The PDK used here is IHP SG13G2 with a modified .lib file: the timing, capacitance and power values were changed, while the .lef, .gds and wire RC files are unchanged. All results below are for the modified .lib, and differ from what the original PDK gives.

$ cat src/rtl/sat_counter.sv
// rtl/sat_counter.sv - saturating event tally with synchronous clear
module sat_counter #(
  parameter int W = 8
) (
  input  logic         clk,
  input  logic         rstn,
  input  logic         clr,
  input  logic         inc,
  output logic [W-1:0] count
);

  // Clear beats a coincident increment; the tally sticks at all-ones.
  always_ff @(posedge clk) begin
    if (!rstn) begin
      count <= '0;
    end else if (clr) begin
      count <= '0;
    end else if (inc && (count != {W{1'b1}})) begin
      count <= count + W'(1);
    end
  end

endmodule

$ cat config.mk
export PLATFORM = ihp-sg13g2
export DESIGN_NAME = sat_counter
export DESIGN_NICKNAME = d
export VERILOG_FILES = /design/src/rtl/sat_counter.sv
export SDC_FILE = /design/constraint.sdc
export NUM_CORES = 1
export LEC_CHECK = 0
export ABC_AREA = 1
export BUFFER_PORTS_ARGS = -buffer_cell sg13g2_buf_4
export CORE_AREA = 20 20 83 86
export DETAILED_ROUTE_END_ITERATION = 16
export DIE_AREA = 0 0 103 106
export LIB_FILES = /design/modified/sg13g2_stdcell_typ_1p20V_25C.lib
export PLACE_DENSITY_LB_ADDON = 0.1
export SYNTH_ARGS = -nofsm -noshare
export SYNTH_HDL_FRONTEND = slang
export SYNTH_SLANG_ARGS = --single-unit
$ cat constraint.sdc
create_clock -name clk -period 0.96 [get_ports clk]
set_input_delay 0.24 -clock clk [delete_from_list [all_inputs] [get_ports clk]]
set_output_delay 0.24 -clock clk [all_outputs]
set_load 0.05 [all_outputs]
$ cat ihp-sg13g2_excerpts/config.mk
# Excerpt of ihp-sg13g2/config.mk
# The design's config.mk overrides what is set with ?=.
export DONT_USE_CELLS += \
sg13g2_lgcp_1 \
sg13g2_sighold \
sg13g2_slgcp_1 \
sg13g2_dfrbp_2
export CORE_MARGIN ?= 17.5
export PLACE_DENSITY ?= 0.65
export MIN_ROUTING_LAYER    ?= Metal2
export MAX_ROUTING_LAYER    ?= Metal5
$ cat ihp-sg13g2_excerpts/tech.lef
# Excerpt of ihp-sg13g2/lef/sg13g2_tech.lef
LAYER Metal1
  TYPE ROUTING ;
  DIRECTION HORIZONTAL ;
  PITCH 0.42 ;
  WIDTH 0.16 ;
END Metal1
LAYER Metal2
  TYPE ROUTING ;
  DIRECTION VERTICAL ;
  PITCH 0.48 ;
  WIDTH 0.20 ;
END Metal2
LAYER Metal3
  TYPE ROUTING ;
  DIRECTION HORIZONTAL ;
  PITCH 0.42 ;
  WIDTH 0.20 ;
END Metal3
LAYER Metal4
  TYPE ROUTING ;
  DIRECTION VERTICAL ;
  PITCH 0.48 ;
  WIDTH 0.20 ;
END Metal4
LAYER Metal5
  TYPE ROUTING ;
  DIRECTION HORIZONTAL ;
  PITCH 0.42 ;
  WIDTH 0.20 ;
END Metal5
# Excerpt of ihp-sg13g2/lef/sg13g2_stdcell.lef
SITE CoreSite
  CLASS CORE ;
  SIZE 0.48 BY 3.78 ;
END CoreSite
$ cat ihp-sg13g2_excerpts/setRC.tcl
# Excerpt of ihp-sg13g2/setRC.tcl
# Resistance in kohm and capacitance in pF, per um of wire. Final timing uses extracted values instead.
set_layer_rc -layer Metal2 -resistance 2.53519E-03 -capacitance 1.69121E-04
set_layer_rc -layer Metal3 -resistance 1.54329E-03 -capacitance 1.82832E-04
set_layer_rc -layer Metal4 -resistance 6.31424E-04 -capacitance 1.66454E-04
set_layer_rc -layer Metal5 -resistance 6.84051E-04 -capacitance 8.57431E-05
set_wire_rc -signal -resistance 2.07259E-03 -capacitance 1.73072E-04
set_wire_rc -clock -resistance 2.48603E-03 -capacitance 1.44812E-04
$ cat ihp-sg13g2_excerpts/modified/cells.lib
/* modified .lib: these are not the original PDK's values */
/* Excerpt of the modified library that the flow read. It holds, for a selection of cell families,
   the type with the most total area after synthesis of the first run. Some cells of the worst setup
   path after layout of the first run are included. Delay tables are given for some arcs of that
   path, cut to the rows and columns near its slews and loads. The other tables are samples, cut to
   their first index points. Everything else is left out. */
/* /design/modified/sg13g2_stdcell_typ_1p20V_25C.lib (modified) */
library (sg13g2_stdcell_typ_1p20V_25C) {
  delay_model : table_lookup;
  capacitive_load_unit (1,pf);
  leakage_power_unit : "1pW";
  time_unit : "1ns";
  voltage_unit : "1V";
  input_threshold_pct_fall : 50;
  input_threshold_pct_rise : 50;
  nom_voltage : 1.2;
  output_threshold_pct_fall : 50;
  output_threshold_pct_rise : 50;
  slew_lower_threshold_pct_fall : 20;
  slew_lower_threshold_pct_rise : 20;
  slew_upper_threshold_pct_fall : 80;
  slew_upper_threshold_pct_rise : 80;
  power_lut_template (POWER_7x7ds1) {
    variable_1 : input_transition_time;
    variable_2 : total_output_net_capacitance;
  }
  lu_table_template (TIMING_DELAY_7x7ds1) {
    variable_1 : input_net_transition;
    variable_2 : total_output_net_capacitance;
  }
  power_lut_template (passive_POWER_7x1ds1) {
    variable_1 : input_transition_time;
  }
  cell (sg13g2_a21oi_1) {
    area : 9.072;
    cell_leakage_power : 69.831;
    pin (Y) {
      direction : "output";
      function : "!((A1*A2)+B1)";
      timing () {
        related_pin : "A1";
        timing_sense : negative_unate;
        timing_type : combinational;
        cell_fall (TIMING_DELAY_7x7ds1) {
          index_1 ("0.0186, 0.0966, 0.174");
          index_2 ("0.001, 0.0234, 0.039");
          values ( \
            "0.0355385, 0.120849, 0.178473", \
            "0.0617693, 0.158658, 0.216802", \
            "0.0781797, 0.191912, 0.253291" \
          );
        }
      }
      internal_power () {
        related_pin : "B1";
        rise_power (POWER_7x7ds1) {
          index_1 ("0.0186, 0.0966, 0.174");
          index_2 ("0.001, 0.0234");
          values ( \
            "0.00238116, 0.00285625", \
            "0.00231805, 0.00259201", \
            "0.00248156, 0.00251073" \
          );
        }
      }
    }
    pin (A1) {
      direction : "input";
      capacitance : 0.00316462;
      rise_capacitance : 0.00313522;
      fall_capacitance : 0.00319402;
    }
    pin (A2) {
      direction : "input";
      capacitance : 0.00320196;
      rise_capacitance : 0.00325061;
      fall_capacitance : 0.00315332;
    }
    pin (B1) {
      direction : "input";
      capacitance : 0.0030222;
      rise_capacitance : 0.00309624;
      fall_capacitance : 0.00294818;
    }
  }
  cell (sg13g2_buf_1) {
    area : 7.2576;
    cell_leakage_power : 58.468;
    pin (X) {
      direction : "output";
      function : "A";
    }
    pin (A) {
      direction : "input";
      capacitance : 0.00224076;
      rise_capacitance : 0.0022698;
      fall_capacitance : 0.00221171;
    }
  }
  cell (sg13g2_buf_2) {
    area : 9.072;
    pin (X) {
      direction : "output";
      function : "A";
      timing () {
        related_pin : "A";
        timing_sense : positive_unate;
        timing_type : combinational;
        cell_fall (TIMING_DELAY_7x7ds1) {
          index_1 ("0.0966, 0.174");
          index_2 ("0.001, 0.0468");
          values ( \
            "0.154753, 0.254637", \
            "0.192679, 0.295592" \
          );
        }
      }
    }
    pin (A) {
      direction : "input";
      capacitance : 0.00259307;
      rise_capacitance : 0.00263637;
      fall_capacitance : 0.00254976;
    }
  }
  cell (sg13g2_dfrbpq_1) {
    area : 48.9888;
    cell_leakage_power : 265.468;
    pin (Q) {
      direction : "output";
      function : "IQ";
    }
    pin (CLK) {
      direction : "input";
      capacitance : 0.00276968;
      rise_capacitance : 0.00296935;
      fall_capacitance : 0.00253673;
      internal_power () {
        rise_power (passive_POWER_7x1ds1) {
          index_1 ("0.0186, 0.0966");
          values ( \
            "0.0154655, 0.0149247" \
          );
        }
      }
    }
    pin (D) {
      direction : "input";
      capacitance : 0.00141962;
      rise_capacitance : 0.00140953;
      fall_capacitance : 0.00142972;
    }
    pin (RESET_B) {
      direction : "input";
      capacitance : 0.00508666;
      rise_capacitance : 0.00509659;
      fall_capacitance : 0.00507838;
    }
    ff (IQ,IQN) {
      clear : "RESET_B'";
      clocked_on : "CLK";
      next_state : "D";
    }
  }
  cell (sg13g2_dfrbpq_2) {
    area : 50.8032;
    pin (Q) {
      direction : "output";
      function : "IQ";
      timing () {
        related_pin : "CLK";
        timing_sense : non_unate;
        timing_type : rising_edge;
        cell_rise (TIMING_DELAY_7x7ds1) {
          index_1 ("0.0186, 0.0966");
          index_2 ("0.001, 0.0468");
          values ( \
            "0.164129, 0.23446", \
            "0.200927, 0.271249" \
          );
        }
      }
    }
    pin (CLK) {
      direction : "input";
      capacitance : 0.00277906;
      rise_capacitance : 0.00297907;
      fall_capacitance : 0.00254571;
    }
    pin (D) {
      direction : "input";
      capacitance : 0.00142328;
      rise_capacitance : 0.00141333;
      fall_capacitance : 0.00143324;
    }
    pin (RESET_B) {
      direction : "input";
      capacitance : 0.00513072;
      rise_capacitance : 0.00514108;
      fall_capacitance : 0.00512209;
    }
    ff (IQ,IQN) {
      clear : "RESET_B'";
      clocked_on : "CLK";
      next_state : "D";
    }
  }
  cell (sg13g2_inv_1) {
    area : 5.4432;
    cell_leakage_power : 37.1719;
    pin (Y) {
      direction : "output";
      function : "!(A)";
    }
    pin (A) {
      direction : "input";
      capacitance : 0.00341227;
      rise_capacitance : 0.00347385;
      fall_capacitance : 0.00335069;
    }
  }
  cell (sg13g2_inv_2) {
    area : 7.2576;
    pin (Y) {
      direction : "output";
      function : "!(A)";
      timing () {
        related_pin : "A";
        timing_sense : negative_unate;
        timing_type : combinational;
        cell_rise (TIMING_DELAY_7x7ds1) {
          index_1 ("0.0186, 0.0966, 0.174, 0.3294");
          index_2 ("0.001, 0.0468");
          values ( \
            "0.0191335, 0.0902032", \
            "0.0360199, 0.135586", \
            "0.0442194, 0.171312", \
            "0.0540075, 0.226933" \
          );
        }
      }
    }
    pin (A) {
      direction : "input";
      capacitance : 0.00675311;
      rise_capacitance : 0.00687392;
      fall_capacitance : 0.00663229;
    }
  }
  cell (sg13g2_nand2_1) {
    area : 7.2576;
    cell_leakage_power : 35.7481;
    pin (Y) {
      direction : "output";
      function : "!(A*B)";
      internal_power () {
        related_pin : "B";
        rise_power (POWER_7x7ds1) {
          index_1 ("0.0186, 0.0966");
          index_2 ("0.001, 0.0234");
          values ( \
            "0.00230178, 0.00247588", \
            "0.00212177, 0.00231524" \
          );
        }
      }
    }
    pin (A) {
      direction : "input";
      capacitance : 0.00334768;
      rise_capacitance : 0.00339606;
      fall_capacitance : 0.0032993;
    }
    pin (B) {
      direction : "input";
      capacitance : 0.00345462;
      rise_capacitance : 0.00359139;
      fall_capacitance : 0.00331783;
    }
  }
  cell (sg13g2_nand3_1) {
    area : 9.072;
    pin (Y) {
      direction : "output";
      function : "!(A*B*C)";
      timing () {
        related_pin : "A";
        timing_sense : negative_unate;
        timing_type : combinational;
        cell_rise (TIMING_DELAY_7x7ds1) {
          index_1 ("0.0186, 0.0966");
          index_2 ("0.001, 0.0234, 0.039");
          values ( \
            "0.0240815, 0.084024, 0.124668", \
            "0.0463365, 0.124426, 0.166377" \
          );
        }
      }
    }
    pin (A) {
      direction : "input";
      capacitance : 0.00334053;
      rise_capacitance : 0.00338226;
      fall_capacitance : 0.00329881;
    }
    pin (B) {
      direction : "input";
      capacitance : 0.00349101;
      rise_capacitance : 0.0036133;
      fall_capacitance : 0.00336872;
    }
    pin (C) {
      direction : "input";
      capacitance : 0.00345584;
      rise_capacitance : 0.00359629;
      fall_capacitance : 0.00331538;
    }
  }
  cell (sg13g2_nand4_1) {
    area : 10.8864;
    pin (Y) {
      direction : "output";
      function : "!(A*B*C*D)";
      timing () {
        related_pin : "D";
        timing_sense : negative_unate;
        timing_type : combinational;
        cell_fall (TIMING_DELAY_7x7ds1) {
          index_1 ("0.0186, 0.0966");
          index_2 ("0.001, 0.0234, 0.039");
          values ( \
            "0.0779789, 0.245237, 0.360433", \
            "0.102266, 0.272586, 0.388121" \
          );
        }
      }
    }
    pin (A) {
      direction : "input";
      capacitance : 0.00333039;
      rise_capacitance : 0.00336687;
      fall_capacitance : 0.00329391;
    }
    pin (B) {
      direction : "input";
      capacitance : 0.00349199;
      rise_capacitance : 0.0036041;
      fall_capacitance : 0.00337988;
    }
    pin (C) {
      direction : "input";
      capacitance : 0.00351372;
      rise_capacitance : 0.00364057;
      fall_capacitance : 0.00338688;
    }
    pin (D) {
      direction : "input";
      capacitance : 0.00347923;
      rise_capacitance : 0.00362067;
      fall_capacitance : 0.00333781;
    }
  }
  cell (sg13g2_tiehi) {
    area : 7.2576;
    cell_leakage_power : 33.6783;
    pin (L_HI) {
      direction : "output";
      function : "1";
    }
  }
  cell (sg13g2_xnor2_1) {
    area : 14.5152;
    cell_leakage_power : 95.4358;
    pin (Y) {
      direction : "output";
      function : "!(A^B)";
      timing () {
        related_pin : "A";
        timing_sense : non_unate;
        timing_type : combinational;
        cell_rise (TIMING_DELAY_7x7ds1) {
          index_1 ("0.0186, 0.0966");
          index_2 ("0.001, 0.0234");
          values ( \
            "0.0484125, 0.165909", \
            "0.0729246, 0.194539" \
          );
        }
      }
    }
    pin (A) {
      direction : "input";
      capacitance : 0.00747698;
      rise_capacitance : 0.00752112;
      fall_capacitance : 0.00743284;
    }
    pin (B) {
      direction : "input";
      capacitance : 0.00676745;
      rise_capacitance : 0.00679578;
      fall_capacitance : 0.00673912;
    }
  }
}
Results with the modified .lib:
Cells and area after synthesis of the first run, for the excerpt's cell types
{"cell": "dfrbpq_1", "n": 8, "area_um2": 391.9}
{"cell": "nand2_1", "n": 10, "area_um2": 72.6}
{"cell": "nand3_1", "n": 8, "area_um2": 72.6}
{"cell": "a21oi_1", "n": 7, "area_um2": 63.5}
{"cell": "inv_1", "n": 10, "area_um2": 54.4}
{"cell": "nand4_1", "n": 4, "area_um2": 43.5}
{"cell": "xnor2_1", "n": 3, "area_um2": 43.5}
{"cell": "buf_1", "n": 1, "area_um2": 7.3}
{"cell": "inv_2", "n": 1, "area_um2": 7.3}
{"cell": "tiehi", "n": 1, "area_um2": 7.3}
{"cell": "other types (3)", "n": 5, "area_um2": 52.6}
{"cell": "total", "n": 58, "area_um2": 816.5}

Slew, load and delay along the final worst setup path of the first run
Loads are pin plus wire capacitance. Wire resistance can move a delay away from a plain table lookup.
{"block": "layout_launch", "path_kind": "reg2reg", "launch_clock_arrival_ns": 0.2564}
{"cell": "dfrbpq_2", "pins": "CLK -> Q", "edge_in_out": "rise -> rise", "input_wire_delay_ns": 0.0000, "input_transition_ns": 0.0845, "load_pF": 0.0174, "arc_delay_ns": 0.2204}
{"cell": "nand4_1", "pins": "D -> Y", "edge_in_out": "rise -> fall", "input_wire_delay_ns": 0.0001, "input_transition_ns": 0.0471, "load_pF": 0.0122, "arc_delay_ns": 0.1710}
{"cell": "inv_2", "pins": "A -> Y", "edge_in_out": "fall -> rise", "input_wire_delay_ns": 0.0001, "input_transition_ns": 0.1544, "load_pF": 0.0080, "arc_delay_ns": 0.0604}
{"cell": "nand4_1", "pins": "A -> Y", "edge_in_out": "rise -> fall", "input_wire_delay_ns": 0.0001, "input_transition_ns": 0.0482, "load_pF": 0.0129, "arc_delay_ns": 0.1535}
{"cell": "buf_2", "pins": "A -> X", "edge_in_out": "fall -> fall", "input_wire_delay_ns": 0.0001, "input_transition_ns": 0.1619, "load_pF": 0.0126, "arc_delay_ns": 0.2127}
{"cell": "nand3_1", "pins": "A -> Y", "edge_in_out": "fall -> rise", "input_wire_delay_ns": 0.0001, "input_transition_ns": 0.0577, "load_pF": 0.0051, "arc_delay_ns": 0.0479}
{"cell": "a21oi_1", "pins": "A1 -> Y", "edge_in_out": "rise -> fall", "input_wire_delay_ns": 0.0000, "input_transition_ns": 0.0440, "load_pF": 0.0030, "arc_delay_ns": 0.0521}
{"block": "layout_path_end", "arrival_ns": 1.1750, "t_required_ns": 1.1122, "setup_slack_ns": -0.0628}

Results with the modified .lib:
==> results of run 1 <==
-- worst min-delay path: stages --
cell and delay (ns):
buf_4 0.09, nand2_1 0.13, a21oi_1 0.05
-- layout by cell type (no fill, tap or decap) --
master | synthesis | routed
a21oi_1 | 7 | 7
buf_1 | 1 | 15
buf_16 | 0 | 6
buf_2 | 0 | 6
buf_4 | 0 | 4
buf_8 | 0 | 9
dfrbpq_1 | 8 | 2
dfrbpq_2 | 0 | 6
inv_1 | 10 | 10
inv_2 | 1 | 1
nand2_1 | 10 | 10
nand2_2 | 1 | 1
nand2b_1 | 3 | 3
nand3_1 | 8 | 8
nand4_1 | 4 | 4
tiehi | 1 | 8
xnor2_1 | 3 | 3
xor2_1 | 1 | 1
-- synth_stat cells --
master | n | area, um^2
xor2_1 | 1 | 14.5
dfrbpq_1 | 8 | 392
a21oi_1 | 7 | 63.5
buf_1 | 1 | 7.26
inv_1 | 10 | 54.4
nand4_1 | 4 | 43.5
nand2_2 | 1 | 10.9
inv_2 | 1 | 7.26
nand2_1 | 10 | 72.6
nand2b_1 | 3 | 27.2
nand3_1 | 8 | 72.6
xnor2_1 | 3 | 43.5
tiehi | 1 | 7.26
-- repair_timing --
| action | in CTS | in global routing |
|---|---|---|
| endpoints found under the setup margin | 16 | 16 |
| resized for setup | 30 | 2 |
| setup buffers | 7 | 5 |
| pin swaps | 6 | 3 |
-- per-stage QoR --
stage                     TNS, ns  instance area, um^2  hold WS, ns  worst slack [ns]  std cells
after global placement     -0.424                 1140        0.316           -0.0719         88
after floorplan            -0.716                  875        0.374            -0.147         65
after detailed placement   -0.425                 1140        0.314           -0.0673         88
final                      -0.506                 1580        0.277           -0.0629        104
after CTS                  -0.715                 1520        0.267           -0.0645         99
after global routing        -1.69                 1580        0.267            -0.170        104
-- metal layers --
metal / GRT usage / wire length, um / vias up
Metal1: - / - / 277
Metal2: 0.0653 / 1040 / 190
Metal3: 0.0398 / 733 / 11
Metal4: 0 / 69 / 0
Metal5: 0 / 0 / -
-- how the worst min path moves through the flow --
stage	start	endpoint	slack [ns]	cells after the start
final	rstn	count[4]	0.28	3
after global routing	rstn	count[7]	0.27	3
after CTS	rstn	count[0]	0.27	3
after detailed placement	count[4]	count[4]	0.31	2
after global placement	count[4]	count[4]	0.32	2
after floorplan	count[3]	count[3]	0.37	2
-- power groups by stage --
stage          registers, uW  clock network, uW  logic, uW
3_5_place_dp             644                  0       40.9
6_report                 629                151       54.4
3_3_place_gp             644                  0       41.4
2_1_floorplan            650                  0       16.4
4_1_cts                  627                161       52.5
5_1_grt                  626                174       59.5
-- kinds of logic after synthesis --
group                     after synthesis  synth area share
DFF                                     8             0.480
and+or+nand+nor                        26             0.278
xor gates and xnor gates                4            0.0711
buffers and inverters                  12            0.0844
other                                   1           0.00889
AOI/OAI and AO/OA                       7            0.0778
-- cell type report --
| cell class | count | area, um^2 |
|---|---|---|
| Clock buffer | 4 | 34.5 |
| Multi-Input combinational cell | 37 | 348 |
| Tie cell | 8 | 58.1 |
| Timing Repair Buffer | 36 | 671 |
| Inverter | 11 | 61.7 |
| Sequential cell | 8 | 403 |
| Fill cell | 242 | 2200 |
==> impl_metrics.json, run 1 <==
{
  "outcome": "finished with violations",
  "violations": "setup timing",
  "largest_reg_flops": 8,
  "r2r_start": "count[2]",
  "avgSynthCellArea_um2": 14.1,
  "tightest_slew_ns": 0.212,
  "hold_path_class": "input pin to flip-flop",
  "drc": 0,
  "p_total_uw": 834,
  "setup_viol": 16,
  "final.min_clock_period_ns": 1.02,
  "critPathArrivalTime_ns": 1.17,
  "irDropWorstVdd_uv": 7410,
  "path_delay_family": "simple AND/OR/NAND/NOR gates",
  "reg2reg_slack_ns": -0.06,
  "ys_ff_latch": 8,
  "endpoint_kind": "flip-flop",
  "max_slew_margin": 0.915,
  "wl_per_cell_um": 17.7,
  "viasPerCell": 4.60,
  "pwr-share-comb": 0.065,
  "htreeDepth": 1,
  "cts.reportedPaths.clkPinSlew_ns": 0.09,
  "slew_violations": 0,
  "track_usage": 0.0253,
  "num_vias": 478,
  "die_y_um": 106,
  "root_buffer": "buf_2",
  "drt-initial-drc-count": 17,
  "drv_fanout": 0,
  "critical_path_class": "flip-flop to flip-flop",
  "pwr-share-seq": 0.753,
  "slowest_delay_ns": 0.22,
  "dr.pass1.iters": 4,
  "rr_worst_depth": 6,
  "critical_path.most_common_cell": "nand4_1",
  "rows": 16,
  "startpoint": "count[2]",
  "path_buf_inv": 2,
  "syn_to_final_growth_pct": 93.1,
  "path_cells": "nand4_1, inv_2, nand4_1, buf_2, nand3_1, a21oi_1",
  "hold_buffers": 0,
  "antenna_found_initial": 0,
  "power.density_mw_per_mm2": 529,
  "core_area_mm2": 0.00377,
  "pwr-share-clk": 0.181,
  "p_int_uw": 727,
  "clock_sinks": 8,
  "start_kind": "flip-flop",
  "total_leakage_power_uw": 0.0870,
  "drtAntennaViolNets": 0,
  "grt_pass1_vias": 513,
  "die_w_um": 103,
  "required_ns": 1.11,
  "cap_violations": 0,
  "cts_buffers": 3,
  "overflow": 0,
  "fin_util": 0.418,
  "grt_pass1_wl_mm": 2.90,
  "cp_max_fo": 3,
  "synth.distinct_cells": 13,
  "routed_wirelength_mm": 1.84,
  "num_antenna_cells": 0,
  "top_regs": "count: 8 flops",
  "final_nets": 109,
  "yosysWarningCount": 1,
  "timing.final.crit_share": 1.07,
  "synthCells": 58,
  "cts_tree": "built",
  "ios": 12,
  "hold_violations": 0,
  "power.switching_uw": 107,
  "top_register": "count",
  "worst_skew_pair.late_latency_ns": 0.26,
  "critPathCapture": "count[2]",
  "switching_share": 0.128,
  "cp.depth": 6,
  "layout_setup_ws_ns": -0.0629,
  "syn_area_um2": 816,
  "place.gp.congestion": 0.487,
  "yosysSeqAreaShare": 0.480,
  "regToRegEndpoint": "count[2]",
  "clock_skew_ns": 0.00397,
  "well_tap_count": 0,
  "post-dp-hpwl_mm": 1.33,
  "slowest_stage": "dfrbpq_2",
  "fmaxAchievable_mhz": 978,
  "io_buffer_count": 11,
  "grt_max_degree": 8,
  "drive_above_1_share": 0.317,
  "clk_path_buf_depth": 2,
  "start_util": 0.216,
  "rsz0062_at_grt": "true",
  "die_area_mm2": 0.0109
}
Note: power is estimated with default switching activity, not from simulation.
==> run 2: changes to the inputs <==
- ABC_AREA: 1 -> default
Results with the modified .lib:
==> run 2 against run 1 <==
  * The flow still finishes with violations (setup timing)
  * Clock power is 11% lower
  * Non-clock buffer count is 5 lower
  * Total power is 3.8% lower
  * Maximum frequency is 4.7% higher
  * Combinational power is 31% lower
  * Routed wire length is 5.7% lower
  * Setup slack better by 0.046 ns
==> impl_metrics.json, run 2 <==
{
  "dpl_cell_area_mm2": 0.00105,
  "cts_tree": "built",
  "routed_wirelength_mm": 1.74,
  "overflow": 0,
  "max_slew_margin": 0.922,
  "wl_per_cell_um": 20.4,
  "largest_reg_flops": 8,
  "drtAntennaViolNets": 0,
  "yosysSeqAreaShare": 0.505,
  "wl_metal3_um": 702,
  "violations": "setup timing",
  "critPathArrivalTime_ns": 1.12,
  "wl_metal2_um": 942,
  "clock_sinks": 8,
  "ios": 12,
  "synth.most_common_cell": "a21oi_1",
  "final_area_mm2": 0.00137,
  "cap_violations": 0,
  "synth_top_cell_area_share": 0.505,
  "required_ns": 1.10,
  "final.min_clock_period_ns": 0.977,
  "top_register": "count",
  "setup_viol": 5,
  "critical_path_class": "flip-flop to flip-flop",
  "hold_slack_ns": 0.297,
  "yosysWarningCount": 1,
  "core_area_mm2": 0.00377,
  "metal4_wirelength_um": 90,
  "grt_max_degree": 8,
  "num_vias": 444,
  "slew_violations": 0,
  "ys_ff_latch": 8,
  "syn_to_final_growth_pct": 76.9,
  "io_buffer_count": 11,
  "rows": 16,
  "drive_above_1_share": 0.388,
  "num_antenna_cells": 0,
  "drc": 0,
  "viasPerCell": 5.22,
  "top_regs": "count: 8 flops",
  "cts.reportedPaths.clkPinSlew_ns": 0.08,
  "root_buffer": "buf_2",
  "grt_pass1_wl_mm": 2.82,
  "synthTopCellsByArea": "dfrbpq_1, a21oi_1, and2_1",
  "synth-main-ff-cell": "dfrbpq_1",
  "clk_path_buf_depth": 2,
  "fmaxAchievable_mhz": 1020,
  "timing.final.crit_share": 1.02,
  "worst_skew_pair.late_latency_ns": 0.25,
  "regArea_um2": 406,
  "mostFrequentLayoutCells": "buf_1, a21oi_1, dfrbpq_2, tiehi, buf_8",
  "synth.largest_area_cell": "dfrbpq_1",
  "synth.distinct_cells": 17,
  "antenna_found_initial": 0,
  "avgSynthCellArea_um2": 16.9,
  "die_area_mm2": 0.0109,
  "grt_pass1_vias": 458,
  "irDropWorstVdd_uv": 2870,
  "well_tap_count": 0,
  "die_y_um": 106,
  "track_usage": 0.0253,
  "place.gp.congestion": 0.486,
  "drv_fanout": 0,
  "multiInputGateArea_um2": 350,
  "drt-initial-drc-count": 79,
  "power.density_mw_per_mm2": 584,
  "hold_violations": 0,
  "total_leakage_power_uw": 0.0931,
  "synthTopCellsByCount": "a21oi_1, dfrbpq_1, and2_1, nor3_1",
  "syn_area_um2": 777,
  "start_kind": "flip-flop",
  "post-dp-hpwl_mm": 1.27,
  "tns_ns": -0.0534,
  "die_w_um": 103,
  "start_util": 0.206,
  "final_common_cell": "buf_1",
  "htreeDepth": 1,
  "endpoint_kind": "flip-flop",
  "p_total_uw": 802,
  "layout_setup_ws_ns": -0.0173,
  "rsz0062_at_grt": "true",
  "cp_max_fo": 6,
  "outcome": "finished with violations",
  "cts_buffers": 3,
  "tightest_slew_ns": 0.197,
  "final_nets": 91,
  "dr.pass1.iters": 4,
  "n_fill_cell": 253,
  "hold_path_class": "input pin to flip-flop",
  "clock_skew_ns": 0.000322,
  "synthCells": 46
}
[run 2: through the flow]
step,util,std cells,setup WS (ns)
after floorplan,-,53,-0.129
after global placement,0.277,73,-0.186
after detailed placement,0.277,73,-0.189
after CTS,0.351,82,-0.0368
after global routing,0.364,85,-0.0751
final,0.364,85,-0.0173
[run 2: kinds of logic (layout without fill, tap and decap cells)]
| family | after synthesis | in the layout | synth area share |
|---|---|---|---|
| simple gates | 20 | 20 | 0.255 |
| compound gates | 13 | 13 | 0.152 |
| flops | 8 | 8 | 0.505 |
| buf+inv | 3 | 35 | 0.0561 |
| other cells | 1 | 8 | 0.00935 |
| mux | 1 | 1 | 0.0234 |
[run 2: critical path, stage by stage, from the launching register on]
cell and delay, ns:
dfrbpq_2 0.22, and4_2 0.33, and4_1 0.24, nor3_2 0.07
[run 2: power breakdown]
| part | total, uW | internal, uW | switching, uW |
|---|---|---|---|
| registers | 631 | 629 | 1.74 |
| logic | 37.5 | 18.3 | 19.2 |
| clock network | 134 | 60.3 | 73.3 |
[run 2: per-layer routing]
metal   up-vias  part of all wire  GRT usage
Metal2      185              0.54     0.0685
Metal4        0             0.052    0.00138
Metal5        -                 0          0
Metal3       15              0.40     0.0365
Metal1      244                 -          -
[run 2: worst paths after layout]
kind	from	to	slack [ns]	depth (start not counted)
max	count[0]	count[5]	-0.02	3
min	clr	count[7]	0.30	3
max reg2reg	count[0]	count[5]	-0.02	3
min reg2reg	count[5]	count[7]	0.36	2
[run 2: area by class of cell]
class,count,area share
flip-flops and latches,8,0.296
clock buffers,3,0.0198
multi-input cells,34,0.255
repair buffers,31,0.383
inverters,1,0.00396
tie cells,8,0.0423
[run 2: what timing repair did]
item                       in CTS  in global routing
setup buffers                   6                  3
resized for setup              19                  4
cloned                          0                  0
hold buffers                    0                  0
pin swaps                       1                  4
setup endpoints to repair      10                 12
